`config.mk`:
```
export PLATFORM = ihp-sg13g2
export DESIGN_NAME = light_conflict_monitor
export DESIGN_NICKNAME = d
export VERILOG_FILES = /design/src/rtl/light_conflict_monitor_pkg.sv /design/src/rtl/light_conflict_monitor_dwell.sv /design/src/rtl/light_conflict_monitor.sv
export SDC_FILE = /design/constraint.sdc
export NUM_CORES = 1
export LEC_CHECK = 0
export ABC_AREA = 1
export BUFFER_PORTS_ARGS = -buffer_cell sg13g2_buf_2
export CORE_UTILIZATION = 50
export CTS_BUF_LIST = sg13g2_buf_16
export CTS_CLUSTER_DIAMETER = 60
export CTS_CLUSTER_SIZE = 5
export DETAILED_ROUTE_END_ITERATION = 16
export GPL_TIMING_DRIVEN = 0
export PLACE_DENSITY = 0.73
export SLEW_MARGIN = 15
export SYNTH_ARGS = -nofsm -noshare
export SYNTH_HDL_FRONTEND = slang
export SYNTH_SLANG_ARGS = --single-unit
export TNS_END_PERCENT = 5
```
`constraint.sdc`:
```
create_clock -name clk -period 2.8 [get_ports clk]
set_clock_uncertainty 0.2 [all_clocks]
set_input_delay 0.28 -clock clk [delete_from_list [all_inputs] [get_ports clk]]
set_output_delay 0.28 -clock clk [all_outputs]
set_load 0.01 [all_outputs]
```
`src/rtl/light_conflict_monitor_pkg.sv`:
```
// Shared definitions for the lamp-bus safety monitor: lamp bit map, fault codes,
// the safe all-red pattern, the monitor state type and lamp-triple helpers.
package light_conflict_monitor_pkg;

    localparam int unsigned MAIN_G = 6;
    localparam int unsigned MAIN_Y = 5;
    localparam int unsigned MAIN_R = 4;
    localparam int unsigned SIDE_G = 3;
    localparam int unsigned SIDE_Y = 2;
    localparam int unsigned SIDE_R = 1;
    localparam int unsigned WALK   = 0;

    localparam logic [2:0] FLT_NONE     = 3'd0;
    localparam logic [2:0] FLT_ONEHOT   = 3'd1;
    localparam logic [2:0] FLT_CONFLICT = 3'd2;
    localparam logic [2:0] FLT_WALK     = 3'd3;
    localparam logic [2:0] FLT_SEQ      = 3'd4;
    localparam logic [2:0] FLT_SHORT_Y  = 3'd5;

    localparam logic [6:0] SAFE_ALL_RED = 7'b0010010;

    // Lamp triple ordering is {G, Y, R}
    localparam logic [2:0] LAMP_G = 3'b100;
    localparam logic [2:0] LAMP_Y = 3'b010;
    localparam logic [2:0] LAMP_R = 3'b001;

    typedef enum logic {
        MONITOR = 1'b0,
        FAULT   = 1'b1
    } mon_state_t;

    function automatic logic one_hot3(input logic [2:0] v);
        return (v == LAMP_G) || (v == LAMP_Y) || (v == LAMP_R);
    endfunction

    function automatic logic legal_step(input logic [2:0] prev, input logic [2:0] cur);
        return (prev == cur) ||
               ((prev == LAMP_G) && (cur == LAMP_Y)) ||
               ((prev == LAMP_Y) && (cur == LAMP_R)) ||
               ((prev == LAMP_R) && (cur == LAMP_G));
    endfunction

endpackage

```
`src/rtl/light_conflict_monitor_dwell.sv`:
```
// Per-direction yellow dwell counter: counts divider ticks spent in yellow,
// cleared on entry to yellow, saturating at all-ones.
module yellow_dwell_counter
    import light_conflict_monitor_pkg::*;
#(
    parameter int unsigned CNT_W = 4
) (
    input  logic             clk,
    input  logic             globalReset,
    input  logic             enterY,
    input  logic             inY,
    input  logic             tick,
    output logic [CNT_W-1:0] count
);

    always_ff @(posedge clk or negedge globalReset) begin
        if (!globalReset) begin
            count <= '0;
        end else if (enterY) begin
            count <= '0;
        end else if (inY && tick && (count != '1)) begin
            count <= count + 1'b1;
        end
    end

endmodule

```
`src/rtl/light_conflict_monitor.sv`:
```
// Safety monitor between the controller lamp bus and the LED pins: latches the
// first rule violation and forces a flashing all-red pattern until cleared.
module light_conflict_monitor
    import light_conflict_monitor_pkg::*;
#(
    parameter int unsigned YEL_MIN_S = 2,
    parameter int unsigned CNT_W     = 4
) (
    input  logic       clk,
    input  logic       globalReset,
    input  logic       tick,
    input  logic [6:0] ledIn,
    input  logic       faultClear,
    output logic [6:0] safeLED,
    output logic       fault,
    output logic [2:0] faultCode
);

    localparam logic [CNT_W-1:0] YEL_MIN = CNT_W'(YEL_MIN_S);

    mon_state_t       r_state;
    logic [5:0]       r_lampQ;
    logic             r_prevValid;
    logic             r_flash;

    logic [2:0]       w_curM, w_curS, w_prevM, w_prevS;
    logic [CNT_W-1:0] w_cntM, w_cntS;
    logic             w_chkOneHot, w_chkConflict, w_chkWalk, w_chkSeq, w_chkShortY;
    logic             w_basicOk, w_recover, w_flashNext;
    logic [2:0]       w_code;
    logic [6:0]       w_faultLed;

    assign w_curM  = ledIn[MAIN_G:MAIN_R];
    assign w_curS  = ledIn[SIDE_G:SIDE_R];
    assign w_prevM = r_lampQ[5:3];
    assign w_prevS = r_lampQ[2:0];

    assign w_chkOneHot   = !one_hot3(w_curM) || !one_hot3(w_curS);
    assign w_chkConflict = !ledIn[MAIN_R] && !ledIn[SIDE_R];
    assign w_chkWalk     = ledIn[WALK] && (!ledIn[MAIN_R] || !ledIn[SIDE_R]);
    assign w_chkSeq      = r_prevValid &&
                           (!legal_step(w_prevM, w_curM) || !legal_step(w_prevS, w_curS));
    // Registered count excludes any tick on the exit edge itself
    assign w_chkShortY   = r_prevValid &&
                           (((w_prevM == LAMP_Y) && (w_curM == LAMP_R) && (w_cntM < YEL_MIN)) ||
                            ((w_prevS == LAMP_Y) && (w_curS == LAMP_R) && (w_cntS < YEL_MIN)));

    always_comb begin
        w_code = FLT_NONE;
        if (w_chkOneHot)        w_code = FLT_ONEHOT;
        else if (w_chkConflict) w_code = FLT_CONFLICT;
        else if (w_chkWalk)     w_code = FLT_WALK;
        else if (w_chkSeq)      w_code = FLT_SEQ;
        else if (w_chkShortY)   w_code = FLT_SHORT_Y;
    end

    assign w_basicOk   = !(w_chkOneHot || w_chkConflict || w_chkWalk);
    assign w_recover   = (r_state == FAULT) && faultClear && w_basicOk;
    assign w_flashNext = r_flash ^ tick;
    assign w_faultLed  = {2'b00, w_flashNext, 2'b00, w_flashNext, 1'b0};

    yellow_dwell_counter #(.CNT_W(CNT_W)) u_dwell_main (
        .clk         (clk),
        .globalReset (globalReset),
        .enterY      (((w_curM == LAMP_Y) && (w_prevM != LAMP_Y)) || w_recover),
        .inY         (w_curM == LAMP_Y),
        .tick        (tick),
        .count       (w_cntM)
    );

    yellow_dwell_counter #(.CNT_W(CNT_W)) u_dwell_side (
        .clk         (clk),
        .globalReset (globalReset),
        .enterY      (((w_curS == LAMP_Y) && (w_prevS != LAMP_Y)) || w_recover),
        .inY         (w_curS == LAMP_Y),
        .tick        (tick),
        .count       (w_cntS)
    );

    always_ff @(posedge clk or negedge globalReset) begin
        if (!globalReset) begin
            r_state     <= MONITOR;
            r_lampQ     <= SAFE_ALL_RED[6:1];
            r_prevValid <= 1'b0;
            r_flash     <= 1'b1;
            safeLED     <= SAFE_ALL_RED;
            fault       <= 1'b0;
            faultCode   <= FLT_NONE;
        end else begin
            r_lampQ     <= ledIn[6:1];
            r_prevValid <= 1'b1;
            case (r_state)
                MONITOR: begin
                    if (w_code != FLT_NONE) begin
                        r_state   <= FAULT;
                        r_flash   <= 1'b1;
                        fault     <= 1'b1;
                        faultCode <= w_code;
                        safeLED   <= SAFE_ALL_RED;
                    end else begin
                        safeLED   <= ledIn;
                    end
                end
                FAULT: begin
                    r_flash <= w_flashNext;
                    safeLED <= w_faultLed;
                    if (w_recover) begin
                        r_state     <= MONITOR;
                        fault       <= 1'b0;
                        faultCode   <= FLT_NONE;
                        r_prevValid <= 1'b0;
                    end
                end
            endcase
        end
    end

endmodule

```
-- Yosys cells after proc, flatten, opt, wreduce, memory -nomap -nowiden
Cells that the tools add are included.
- add/subtract/negate cells: 2
- magnitude comparators: 2
- equal/unequal tests: 20
- muxes and demuxes: 22
- bitwise logic cells: 2
- reduce and logical (&&, ||, !) cells: 49
- operators by type and width (cell ; count):
    2-to-1 mux 3 bit ; 7
    logical AND 1 bit ; 20
    logical OR 1 bit ; 18
    2-to-1 mux 4 bit ; 4
    case mux 7 bit (2 select lines) ; 1
    == test 3 x 1 -> 1 bit (second input constant) ; 4
    == test 3 x 2 -> 1 bit (second input constant) ; 4
    == test 3 bit (second input constant) ; 4
    adder 4 x 1 -> 4 bit (second input constant) ; 2
    less-than comparator 4 x 2 -> 1 bit (second input constant) ; 2
    != test 4 bit (second input constant) ; 2
    logical NOT 1 bit ; 7
    2-to-1 mux 7 bit ; 1
    == test 3 bit ; 2
    != test 3 x 2 -> 1 bit (second input constant) ; 2
    case mux 1 bit (2 select lines) ; 3
    case mux 3 bit (2 select lines) ; 1
    2-to-1 mux 1 bit ; 5
    nonzero test 2 bit ; 2
    nonzero test 3 bit ; 1
    != test 2 x 1 -> 1 bit (second input constant) ; 1
    != test 2 bit (second input constant) ; 1
    AND reduction 2 bit ; 1
    inverter 1 bit ; 1
    XOR 1 bit ; 1
- bits in registers: 28
- bits of input ports: 11
- output and inout port bits: 11
- logic and storage cells: 106

-- Longest topological paths before layout
Gate-level depths: netlist (run 1).
- depth in word-level cells: 15
- mapped depth: 12

-- Hierarchy
A second synthesis (run 1) with hierarchy kept.
- cells, all modules: 190
- area, all modules: 2788.7 um^2
- by module, submodules not included (module ; times used ; cells an instance ; area each (um^2) ; sequential area each (um^2)):
    light_conflict_monitor ; 1 ; 128 ; 1932.3 ; 979.8
    yellow_dwell_counter ; 2 ; 31 ; 428.2 ; 196.0

-- Worst setup path after synthesis (run 1)
No wires, ideal clock.
- path type: input port to flip-flop
- from: in ledIn[5]
- to: reg r_flash
- setup time: 0.127 ns
- arrival: 0.992 ns
- data required time: 2.473 ns
- path slack: 1.481 ns
- cell stages on the path: 10
- buffers on the path: 1
- path through: inv_4 > nor2_2 > nand2_2 > nand3_1 > nor2b_2 > nand2b_2 > nor2_2 > nand3_1 > buf_4 > o21ai_1
- word-level cells in the longest chain between the ends: 14
- elaborated cells between the ends (all ways): 27
- RTL lines (element ; RTL line ; source):
    from (decl) ; light_conflict_monitor.sv:12 ; input logic [6:0] ledIn,
    == test 3 x 2 -> 1 bit ; light_conflict_monitor_pkg.sv:33, light_conflict_monitor_pkg.sv:38 ;
    logical AND 1 bit ; light_conflict_monitor_pkg.sv:38 ; ((prev == LAMP_G) && (cur == LAMP_Y)) ||
    logical OR 1 bit ; light_conflict_monitor_pkg.sv:37 ; return (prev == cur) ||
    logical OR 1 bit ; light_conflict_monitor_pkg.sv:38 ;
    logical OR 1 bit ; light_conflict_monitor_pkg.sv:39 ; ((prev == LAMP_Y) && (cur == LAMP_R)) ||
    logical NOT 1 bit ; light_conflict_monitor.sv:42 ; (!legal_step(w_prevM, w_curM) || !legal_step(w_prevS, w_curS));
    logical OR 1 bit ; light_conflict_monitor.sv:42 ;
    logical AND 1 bit ; light_conflict_monitor.sv:41 ; assign w_chkSeq = r_prevValid &&
    2-to-1 mux 3 bit ; light_conflict_monitor.sv:53 ; else if (w_chkSeq) w_code = FLT_SEQ;
    2-to-1 mux 3 bit ; light_conflict_monitor.sv:52 ; else if (w_chkWalk) w_code = FLT_WALK;
    2-to-1 mux 3 bit ; light_conflict_monitor.sv:51 ; else if (w_chkConflict) w_code = FLT_CONFLICT;
    2-to-1 mux 3 bit (*) ; light_conflict_monitor.sv:50 ; if (w_chkOneHot) w_code = FLT_ONEHOT;
    nonzero test 3 bit (*) ; light_conflict_monitor.sv:94 ; if (w_code != FLT_NONE) begin
    != test 2 bit (no source line) (*) ; n/a ;
    to (signal assigned) ; light_conflict_monitor.sv:105 ; r_flash <= w_flashNext;
    to (decl) ; light_conflict_monitor.sv:24 ; logic r_flash;
Every way passes the cells marked *; elsewhere a longest branch is shown, timed or not.
A chain may end at the register's enable or synchronous reset.

-- Worst setup path after layout (run 1)
- from: in ledIn[2]
- to: reg r_flash
The elaborated chain is that of the path after synthesis.

==> results of run 1 <==
[flip-flops by register name, indices dropped and copies added, names as in the netlist]
register            count
u_dwell_main.count      4
faultCode               3
r_flash                 1
fault                   1
safeLED                 7
u_dwell_side.count      4
r_prevValid             1
r_state                 1
r_lampQ                 6
[path summary, 6_finish.rpt]
kind,start,endpoint,cells past startpoint
hold reg to reg,faultCode[1]$_DFFE_PN0P_,faultCode[1]$_DFFE_PN0P_,2
setup / recovery,ledIn[2],r_flash$_DFFE_PN1P_,13
setup reg to reg,r_lampQ[0]$_DFF_PN1_,r_flash$_DFFE_PN1P_,11
hold / removal,ledIn[5],r_lampQ[4]$_DFF_PN0_,1
min in group asynchronous,globalReset,safeLED[1]$_DFF_PN1_,3
max in group asynchronous,globalReset,r_prevValid$_DFF_PN0_,3
[power breakdown]
group / switching [mW] / internal (mW)
logic: 0.0437 / 0.0357
registers: 0.0124 / 0.575
clock network: 0.109 / 0.260
[layer usage]
metal / part of all wire / global-route usage
Metal4: 0.033 / 0
Metal3: 0.41 / 0.0739
Metal5: 0 / 0
Metal2: 0.56 / 0.149
[worst max-delay path, stage by stage]
cell and delay (ns):
buf_2 0.09, inv_1 0.06, nor3_2 0.13, nand2_1 0.10, nand2_1 0.06, nand2_1 0.05, nand2_1 0.06, nand2_1 0.06
nand2_1 0.05, nand3_1 0.12, buf_4 0.11, buf_1 0.14, o21ai_1 0.11
[area by class of cell]
cell class                      instances  area [µm²]  share of cell area
Multi-Input combinational cell        117        1040               0.344
Sequential cell                        28        1370               0.454
Timing Repair Buffer                   27         234              0.0774
Buffer                                  1        14.5             0.00480
Inverter                               22         136              0.0450
Clock buffer                            5         227              0.0750
[synth_stat cells]
cell type / n
nand2_1: 34
dfrbpq_1: 28
nor2_1: 19
inv_1: 17
nor3_1: 11
nand3_1: 10
o21ai_1: 8
a21oi_1: 7
nor2b_1: 6
xnor2_1: 5
inv_2: 3
nand2_2: 3
nand2b_1: 3
and3_1: 2
inv_4: 2
nor2_2: 2
nor3_2: 2
and2_1: 1
buf_4: 1
nand2b_2: 1
nand4_1: 1
nor2b_2: 1
xor2_1: 1
[cell families after synthesis]
group,synth area share
AND/OR/NAND/NOR,0.319
flip-flops,0.535
buffers and inverters,0.0588
AO/OA/AOI/OAI,0.0531
XOR/XNOR,0.0340
[through the flow]
step	util	instance area (µm²)	hold WS, ns	instances
after detailed placement	0.578	2800	0.0795	195
after global placement	0.569	2750	0.0748	189
after global routing	0.625	3020	0.0702	200
after CTS	0.625	3020	0.0704	200
final	0.625	3020	0.0740	200
after floorplan	-	2560	0.0891	168
==> summary.md, run 1 <==
| Metric | Value |
|---|---|
| Std-Cell Core Area | 4830 µm² |
| Clk pin slew, worst setup/hold paths | 0.02 ns |
| Final setup TNS | 0 ns |
| Startpoint Class | primary input |
| TAP cells | 0 |
| Synth warnings | 1 |
| Post-layout nets | 213 |
| Hold_buf cts | 0 |
| Root buf cell | buf_16 |
| Register-to-register setup slack | 1.26 ns |
| Total global-route track usage | 0.0534 |
| Worst Max-Slew Pin Slew | 0.247 ns |
| CTS tree | done |
| Fmax | 619 MHz |
| Routed wl Metal3 | 1630 µm |
| Cell row count | 18 |
| Critical Path Fanout Max | 8 |
| GRT overflow | 0 |
| Initial antenna violation count | 0 |
| Layout cell share with drive strength beyond 1 | 0.205 |
| Outcome | complete, no violations |
| Antenna diodes | 0 |
| Hold Violations, Final | 0 |
| #FFs+latches synth | 28 |
| Metal2 Wirelength | 2260 µm |
| Worst setup margin | 1.18 ns |
| Vias | 1,156 |
| Req. time, crit path | 2.60 ns |
| Fill count | 238 |
| TritonCTS buffer count | 5 |
| Commonest non-fill, non-tap cells in the layout | 34 x nand2_1, 28 x dfrbpq_1, 21 x buf_2 |
| Vias in the first global route | 1,120 |
| Cts repair resizes | 0 |
| Dpl hpwl | 3240 µm |
| Tcrit/Tclk final | 0.577 |
| Clock sinks | 28 |
| Metal4 Routed Length | 134 µm |
| Routed WL | 4030 µm |
| Ranking of synthesized cells by area | dfrbpq_1 54%, nand2_1 9.6%, nor2_1 5.4% |
| I/O pins | 22 |
| Post-DRT Antenna Nets | 0 |
| Post-CTS Repair Setup Buffers | 0 |
| Synth Net Count | 179 |
| Synth Instances | 168 |
| Worst vdd ir | 6550 µV |
| H-tree levels | 2 |
| Die Area | 11,400 µm² |
| Syn_area_per_cell | 15.2 µm² |
| First-pass GRT wire length | 6520 µm |
| Vias/cell | 5.78 |
| MaxCap Viol Count | 0 |
| CTS max path bufs | 2 |
| Final setup fails | 0 |
| DR pass1 iterations | 4 |
| Remaining DRCs | 0 |
| Initial DRC Count | 38 |
| Final Max Tran Viols | 0 |
| Post-synth top area share | 0.535 |
| Synthesized area | 2560 µm² |
| Die Y | 107 µm |
| Max transition margin | 0.902 |
| Worst path arrival time | 1.42 ns |
| Area grow syn2layout | 18.0% |
| Max-fanout violation count | 0 |
| Pwr Total | 1.04 mW |
| Crit end category | flip-flop |
| Most common cell after layout, fill and taps aside | nand2_1 |
| Power Dens Cells | 343 nW/µm² |
| Routed length per instance | 20.2 µm |
| CP Class | primary input to flip-flop |
| Chip Width | 107 µm |
| Initial core utilization | 0.530 |
| Largest net degree at the start of global routing | 9 |
| GP Congestion | 0.451 |
| # port buffers | 21 |
| RSZ-0062 raised after global routing | no |
| Synth cell types | 23 |
| Min cycle time layout | 1.62 ns |
| Synth area leader | dfrbpq_1 |
| Seq/Total Area, Yosys | 0.535 |
| Worst slack, placed | 1.05 ns |
| Static Leak | 133 nW |
| Skew-Pair Late Insertion Delay | 0.14 ns |
| HP Class | primary input to flip-flop |
(Power assumes the default switching activity.)
==> run 2: changes to the inputs <==
clock period = 1.69 ns   (was 2.8 ns; I/O delays follow)
==> summary.md, run 2 (synthesis results as in run 1) <==
| Metric | Value |
|---|---|
| Cell internal pwr | 1.45 mW (+66%) |
| Routed WL | 4120 µm (+2.1%) |
| CP Class | primary input to flip-flop |
| H-tree levels | 2 (unchanged) |
| Final hold slack | 0.0169 ns (-0.0571 ns) |
| Antenna diodes | 0 (unchanged) |
| Layout cell share with drive strength beyond 1 | 0.204 (-0.00112) |
| TAP cells | 0 (unchanged) |
| Reg with most FFs | safeLED |
| Combinational power share | 0.080 (+0.003) |
| Initial core utilization | 0.530 (unchanged) |
| Post-route cell area | 3110 µm² (+3.0%) |
| I/O pins | 22 (unchanged) |
| Vias in the first global route | 1,137 (+1.5%) |
| Clock sinks | 28 (unchanged) |
| Max transition margin | 0.902 (about the same) |
| Final setup TNS | 0 ns (unchanged) |
| Vias | 1,173 (+1.5%) |
| DR pass1 iterations | 4 (unchanged) |
| Clk pin slew, worst setup/hold paths | 0.02 ns (about the same) |
| Dpl hpwl | 3240 µm (unchanged) |
| First-pass GRT wire length | 6600 µm (+1.2%) |
| Worst Max-Slew Pin Slew | 0.245 ns (-0.00175 ns) |
| Fill count | 230 (-3.4%) |
| Clock share of power | 0.356 (about the same) |
| Cell row count | 18 (unchanged) |
| Startpoint Class | primary input |
| Largest register FFs | 7 (unchanged) |
| Initial antenna violation count | 0 (unchanged) |
| Crit end category | flip-flop |
| Reg area | 1370 µm² (unchanged) |
| RSZ-0062 raised after global routing | no |
| Root buf cell | buf_16 |
| Largest net degree at the start of global routing | 9 (unchanged) |
| # port buffers | 21 (unchanged) |
| Hold Violations, Final | 0 (unchanged) |
| Multi-input combinational cell area | 1040 µm² (unchanged) |
| Commonest non-fill, non-tap cells in the layout | 34 x nand2_1, 28 x dfrbpq_1, 22 x buf_2 |
| Outcome | complete, no violations |
| Final std cells w/o fill | 206 (+3.0%) |
| Placed Cells | 195 (unchanged) |
| GRT overflow | 0 (unchanged) |
| Total global-route track usage | 0.0539 (+0.000470) |
| Post-DRT Antenna Nets | 0 (unchanged) |
| TritonCTS buffer count | 5 (unchanged) |
| Post-layout nets | 219 (+2.8%) |
| HP Class | primary input to flip-flop |
| Final setup fails | 0 (unchanged) |
| Skew-Pair Late Insertion Delay | 0.14 ns (about the same) |
| Final Max Tran Viols | 0 (unchanged) |
| Power Dens Cells | 554 nW/µm² (+62%) |
| CTS max path bufs | 2 (unchanged) |
| Remaining DRCs | 0 (unchanged) |
| Routed length per instance | 20.0 µm (-0.84%) |
| GP Congestion | 0.451 (unchanged) |
| Final Util | 0.644 (+0.0188) |
| Area grow syn2layout | 21.5% |
| CTS tree | done |
| Post-Place Cell Area | 2800 µm² (unchanged) |
| Sw frac | 0.160 (+0.000849) |
| Std-Cell Core Area | 4830 µm² (unchanged) |
| Worst vdd ir | 10,900 µV (+66%) |
| MaxCap Viol Count | 0 (unchanged) |
| Vias/cell | 5.69 (-1.5%) |
| Critical Path Fanout Max | 8 (unchanged) |
| Worst path arrival time | 1.38 ns (-0.04 ns) |
| Tcrit/Tclk final | 0.934 |
| Regs by FF count | safeLED (7), r_lampQ (6) |
| Reg power frac | 0.564 (-0.003) |
| Req. time, crit path | 1.49 ns (-1.11 ns) |
| Min cycle time layout | 1.58 ns |
| Static Leak | 130 nW (-2.5%) |
| Most common cell after layout, fill and taps aside | nand2_1 |
| Fmax | 633 MHz |
| Chip Width | 107 µm (unchanged) |
| P_sw | 0.277 mW (+67%) |
| Max-fanout violation count | 0 (unchanged) |
| Die Y | 107 µm (unchanged) |
| Die Area | 11,400 µm² (unchanged) |
| Initial DRC Count | 63 (+66%) |
run 2: cell count changes in the layout (fill, tap and decap cells not counted), sizes merged:
| cell | change |
|---|---|
| dlygate4sd3 | +5 |
| buf | +1 |
run 2: repair_timing:
item / in CTS / in global routing
hold buffers: 5 / 0
setup endpoints to repair: 0 / 8
setup buffers: 0 / 1
resized for setup: 0 / 1
endpoints found under the hold margin: 5 / 0
run 2: per-layer routing:
layer	GRT usage	vias up	routed length (µm)
Metal1	-	634	-
Metal2	0.150	511	2330
Metal3	0.0749	28	1690
Metal4	0	0	102
Metal5	0	-	0
run 2: through the flow:
step | setup WS (ns) | power, mW
3_3_place_gp | 0.277 | 1.10
6_report | 0.111 | 1.73
3_5_place_dp | 0.0527 | 1.11
4_1_cts | 0.0166 | 1.73
5_1_grt | 0.0199 | 1.77
2_1_floorplan | 0.473 | 1.05
run 2: path summary, 6_finish.rpt:
check	start	to	slack, ns	cells past startpoint
setup / recovery	ledIn[0]	r_flash$_DFFE_PN1P_	0.11	12
hold / removal	faultClear	r_prevValid$_DFF_PN0_	0.02	2
setup reg to reg	r_lampQ[2]$_DFF_PN0_	r_flash$_DFFE_PN1P_	0.23	12
hold reg to reg	faultCode[1]$_DFFE_PN0P_	faultCode[1]$_DFFE_PN0P_	0.08	2
max in group asynchronous	globalReset	r_prevValid$_DFF_PN0_	0.86	3
min in group asynchronous	globalReset	safeLED[5]$_DFF_PN0_	0.33	3
run 2: power by group through the flow:
stage          clock (mW)  sequential (mW)  combinational, mW
2_1_floorplan           0            0.980             0.0709
3_3_place_gp            0            0.978              0.127
3_5_place_dp            0            0.980              0.133
4_1_cts             0.619            0.974              0.140
5_1_grt             0.640            0.979              0.155
6_report            0.614            0.973              0.139
run 2: worst max-delay path, stage by stage:
cell and delay [ns]:
dlygate4sd3_1 0.36, buf_2 0.07, inv_1 0.04, a21oi_1 0.04, inv_1 0.05, nand2_1 0.07, nand2b_2 0.12, nor2_2 0.07
nand3_1 0.09, buf_4 0.10, buf_2 0.11, o21ai_1 0.09
run 2: layout make-up:
| cell class | count | area share |
|---|---|---|
| sequential | 28 | 0.441 |
| multi-input combinational | 117 | 0.334 |
| timing repair buffer | 33 | 0.104 |
| clock buffer | 5 | 0.0728 |
| inverter | 22 | 0.0437 |
| buffer | 1 | 0.00466 |
==> run 3: changes to the inputs <==
ABC_AREA = unset   (was 1)
PLACE_DENSITY = 0.72   (was 0.73)
==> summary.md, run 3 <==
| Metric | Value |
|---|---|
| Die Y | 109 µm (+1.8%) |
| Compound-Gate Fraction of Synth Area | 0.113 (+0.0596) |
| RSZ-0062 raised after global routing | no |
| I/O pins | 22 (unchanged) |
| Max-fanout violation count | 0 (unchanged) |
| Fill count | 238 (+3.5%) |
| Worst Hold Depth | 2 (unchanged) |
| Synth top cells by count | 28 x dfrbpq_1, 16 x o21ai_1, 14 x inv_1 |
| Initial DRC Count | 123 (+95%) |
| Initial antenna violation count | 0 (unchanged) |
| Clock sinks | 28 (unchanged) |
| Ranking of synthesized cells by area | dfrbpq_1 51%, o21ai_1 5.4%, buf_8 4.4% |
| Power Dens Cells | 520 nW/µm² (-6.2%) |
| Synth warnings | 1 (unchanged) |
| TAP cells | 0 (unchanged) |
| Hold Violations, Final | 0 (unchanged) |
| Worst vdd ir | 7930 µV (-27%) |
| Area grow syn2layout | 24.8% |
| First-pass GRT wire length | 7950 µm (+20%) |
| Worst path cell trace | buf_8, buf_1, or3_2, nand3_1, nor3_2, and3_1, o21ai_1, buf_8, buf_8, and2_1, a21o_1 |
| Regs by FF count | safeLED (7), r_lampQ (6) |
| Largest register FFs | 7 (unchanged) |
| Routed length per instance | 24.2 µm (+21%) |
| Synth Net Count | 171 (-4.5%) |
| Chip Width | 109 µm (+1.8%) |
| Crit end category | flip-flop |
| Initial core utilization | 0.516 (-0.0141) |
| Seq/Total Area, Yosys | 0.507 (-0.0280) |
| Std-Cell Core Area | 5240 µm² (+8.4%) |
| Cell row count | 19 (+1) |
| Cell count of the worst reg-to-reg path | 9 (-3) |
| Vias in the first global route | 1,203 (+5.8%) |
| Synth area leader | dfrbpq_1 |
| Syn_area_per_cell | 16.9 µm² (+11%) |
| Remaining DRCs | 0 (unchanged) |
| CTS tree | done |
| #FFs+latches synth | 28 (unchanged) |
| CP Class | primary input to flip-flop |
| Primary FF master, synth | dfrbpq_1 |
| Vias | 1,295 (+10%) |
| Simple-Gate Fraction of Synth Area | 0.256 (-0.0630) |
| Dpl hpwl | 3680 µm (+14%) |
| Worst Max-Slew Pin Slew | 0.276 ns (+0.0314 ns) |
| Final hold slack | 0.00941 ns (-0.00749 ns) |
| Commonest non-fill, non-tap cells in the layout | 26 x dfrbpq_1, 20 x buf_2, 16 x o21ai_1 |
| Most common cell after layout, fill and taps aside | dfrbpq_1 |
| Final setup TNS | 0 ns (unchanged) |
| Final setup fails | 0 (unchanged) |
| DR pass1 iterations | 4 (unchanged) |
| Layout cell share with drive strength beyond 1 | 0.204 (unchanged) |
| CP max stage delay | 0.17 ns (-0.19 ns) |
| Post-layout nets | 219 (unchanged) |
| Static Leak | 147 nW (+13%) |
| Final Max Tran Viols | 0 (unchanged) |
| Fraction of synthesized area in multiplexers | 0.00671 (+0.00671) |
| Fmax | 630 MHz (-0.52%) |
| Worst path arrival time | 1.40 ns (+0.02 ns) |
| Max transition margin | 0.890 (-0.0125) |
| Post-synth top area share | 0.507 (-0.0280) |
| CTS max path bufs | 2 (unchanged) |
| Clk pin slew, worst setup/hold paths | 0.02 ns (about the same) |
| XOR/XNOR Fraction of Synth Area | 0.0430 (+0.00896) |
| Post-DRT Antenna Nets | 0 (unchanged) |
| Most Frequent Cell on Critical Path | buf_8 |
| Outcome | complete, no violations |
| Antenna diodes | 0 (unchanged) |
| Critical Path Fanout Max | 8 (unchanged) |
| Largest net degree at the start of global routing | 9 (unchanged) |
| Skew-Pair Late Insertion Delay | 0.13 ns (about the same) |
| Min cycle time layout | 1.59 ns (+0.00827 ns) |
| Vias/cell | 6.29 (+10%) |
| Slowest CP cell | nor3_2 |
| # port buffers | 19 (-9.5%) |
| Reg with most FFs | safeLED |
| Main combinational cell family by area after synthesis | simple AND/OR/NAND/NOR gates |
| Routed WL | 4990 µm (+21%) |
| Total global-route track usage | 0.0599 (+0.00598) |
| HP Class | primary input to flip-flop |
| Root buf cell | buf_16 |
| Startpoint Class | primary input |
| MaxCap Viol Count | 0 (unchanged) |
| Req. time, crit path | 1.51 ns (+0.02 ns) |
| Synthesized area | 2700 µm² (+5.5%) |
| H-tree levels | 2 (unchanged) |
| Most frequent cell after synthesis | dfrbpq_1 |
| Synth cell types | 28 (+22%) |
| Tcrit/Tclk final | 0.939 (+0.00489) |
| GP Congestion | 0.467 (+3.5%) |
| GRT overflow | 0 (unchanged) |
| TritonCTS buffer count | 5 (unchanged) |
| Synth Instances | 160 (-4.8%) |
| Die Area | 11,800 µm² (+3.7%) |
-- run 3: critical path: cells and delay by family --
| kind | cells | cell delay [ns] |
|---|---|---|
| AOI/OAI and AO/OA | 2 | 0.18 |
| and+or+nand+nor | 5 | 0.69 |
| buffers and inverters | 4 | 0.38 |
-- run 3: worst paths after layout --
check | start | endpoint | slack [ns]
setup / recovery | ledIn[1] | fault$_DFFE_PN0P_ | 0.10
hold / removal | ledIn[0] | safeLED[0]$_DFF_PN0_ | 0.009
setup reg to reg | r_lampQ[0]$_DFF_PN1_ | fault$_DFFE_PN0P_ | 0.12
hold reg to reg | u_dwell_main.count[0]$_DFFE_PN0P_ | u_dwell_main.count[0]$_DFFE_PN0P_ | 0.11
max in group asynchronous | globalReset | r_lampQ[1]$_DFF_PN0_ | 0.87
min in group asynchronous | globalReset | faultCode[2]$_DFFE_PN0P_ | 0.34
-- run 3: logic make-up after synthesis --
kind of cell	Yosys count
simple gates	71
compound gates	32
buf+inv	20
mux	1
flops	28
xor+xnor	8
-- run 3: routing by layer --
metal | up-vias | global-route usage | share of wire | wire length (µm)
Metal1 | 665 | - | - | -
Metal2 | 577 | 0.183 | 0.58 | 2920
Metal3 | 53 | 0.0728 | 0.36 | 1820
Metal4 | 0 | 0 | 0.050 | 252
Metal5 | - | 0 | 0 | 0
-- run 3: final cells by class --
cell class                      instances  area (µm²)  share of cell area
Multi-Input combinational cell        112        1150               0.341
Inverter                               14        76.2              0.0226
Clock buffer                            5         227              0.0672
Sequential cell                        28        1380               0.408
Timing Repair Buffer                   41         419               0.124
Buffer                                  6         125              0.0371
-- run 3: power breakdown --
| part | internal (mW) | switching (mW) |
|---|---|---|
| Sequential | 0.952 | 0.0233 |
| Combinational | 0.0833 | 0.0816 |
| Clock | 0.431 | 0.183 |
-- run 3: timing repair --
action,in CTS,in global routing
pin swaps,1,7
hold endpoints to repair,6,0
hold buffers,6,0
setup buffers,1,4
endpoints found under the setup margin,5,9
resized for setup,2,10
gates cloned,0,0
-- run 3: through the flow --
stage          worst slack (ns)  utilization  instances  area [µm²]  power (mW)
3_5_place_dp             -0.263        0.564        190        2960        1.13
3_3_place_gp              0.136        0.549        179        2880        1.12
2_1_floorplan             0.291            -        160        2700        1.07
5_1_grt                 0.00130        0.644        206        3370        1.80
6_report                  0.103        0.644        206        3370        1.75
4_1_cts                  0.0206        0.628        202        3290        1.76
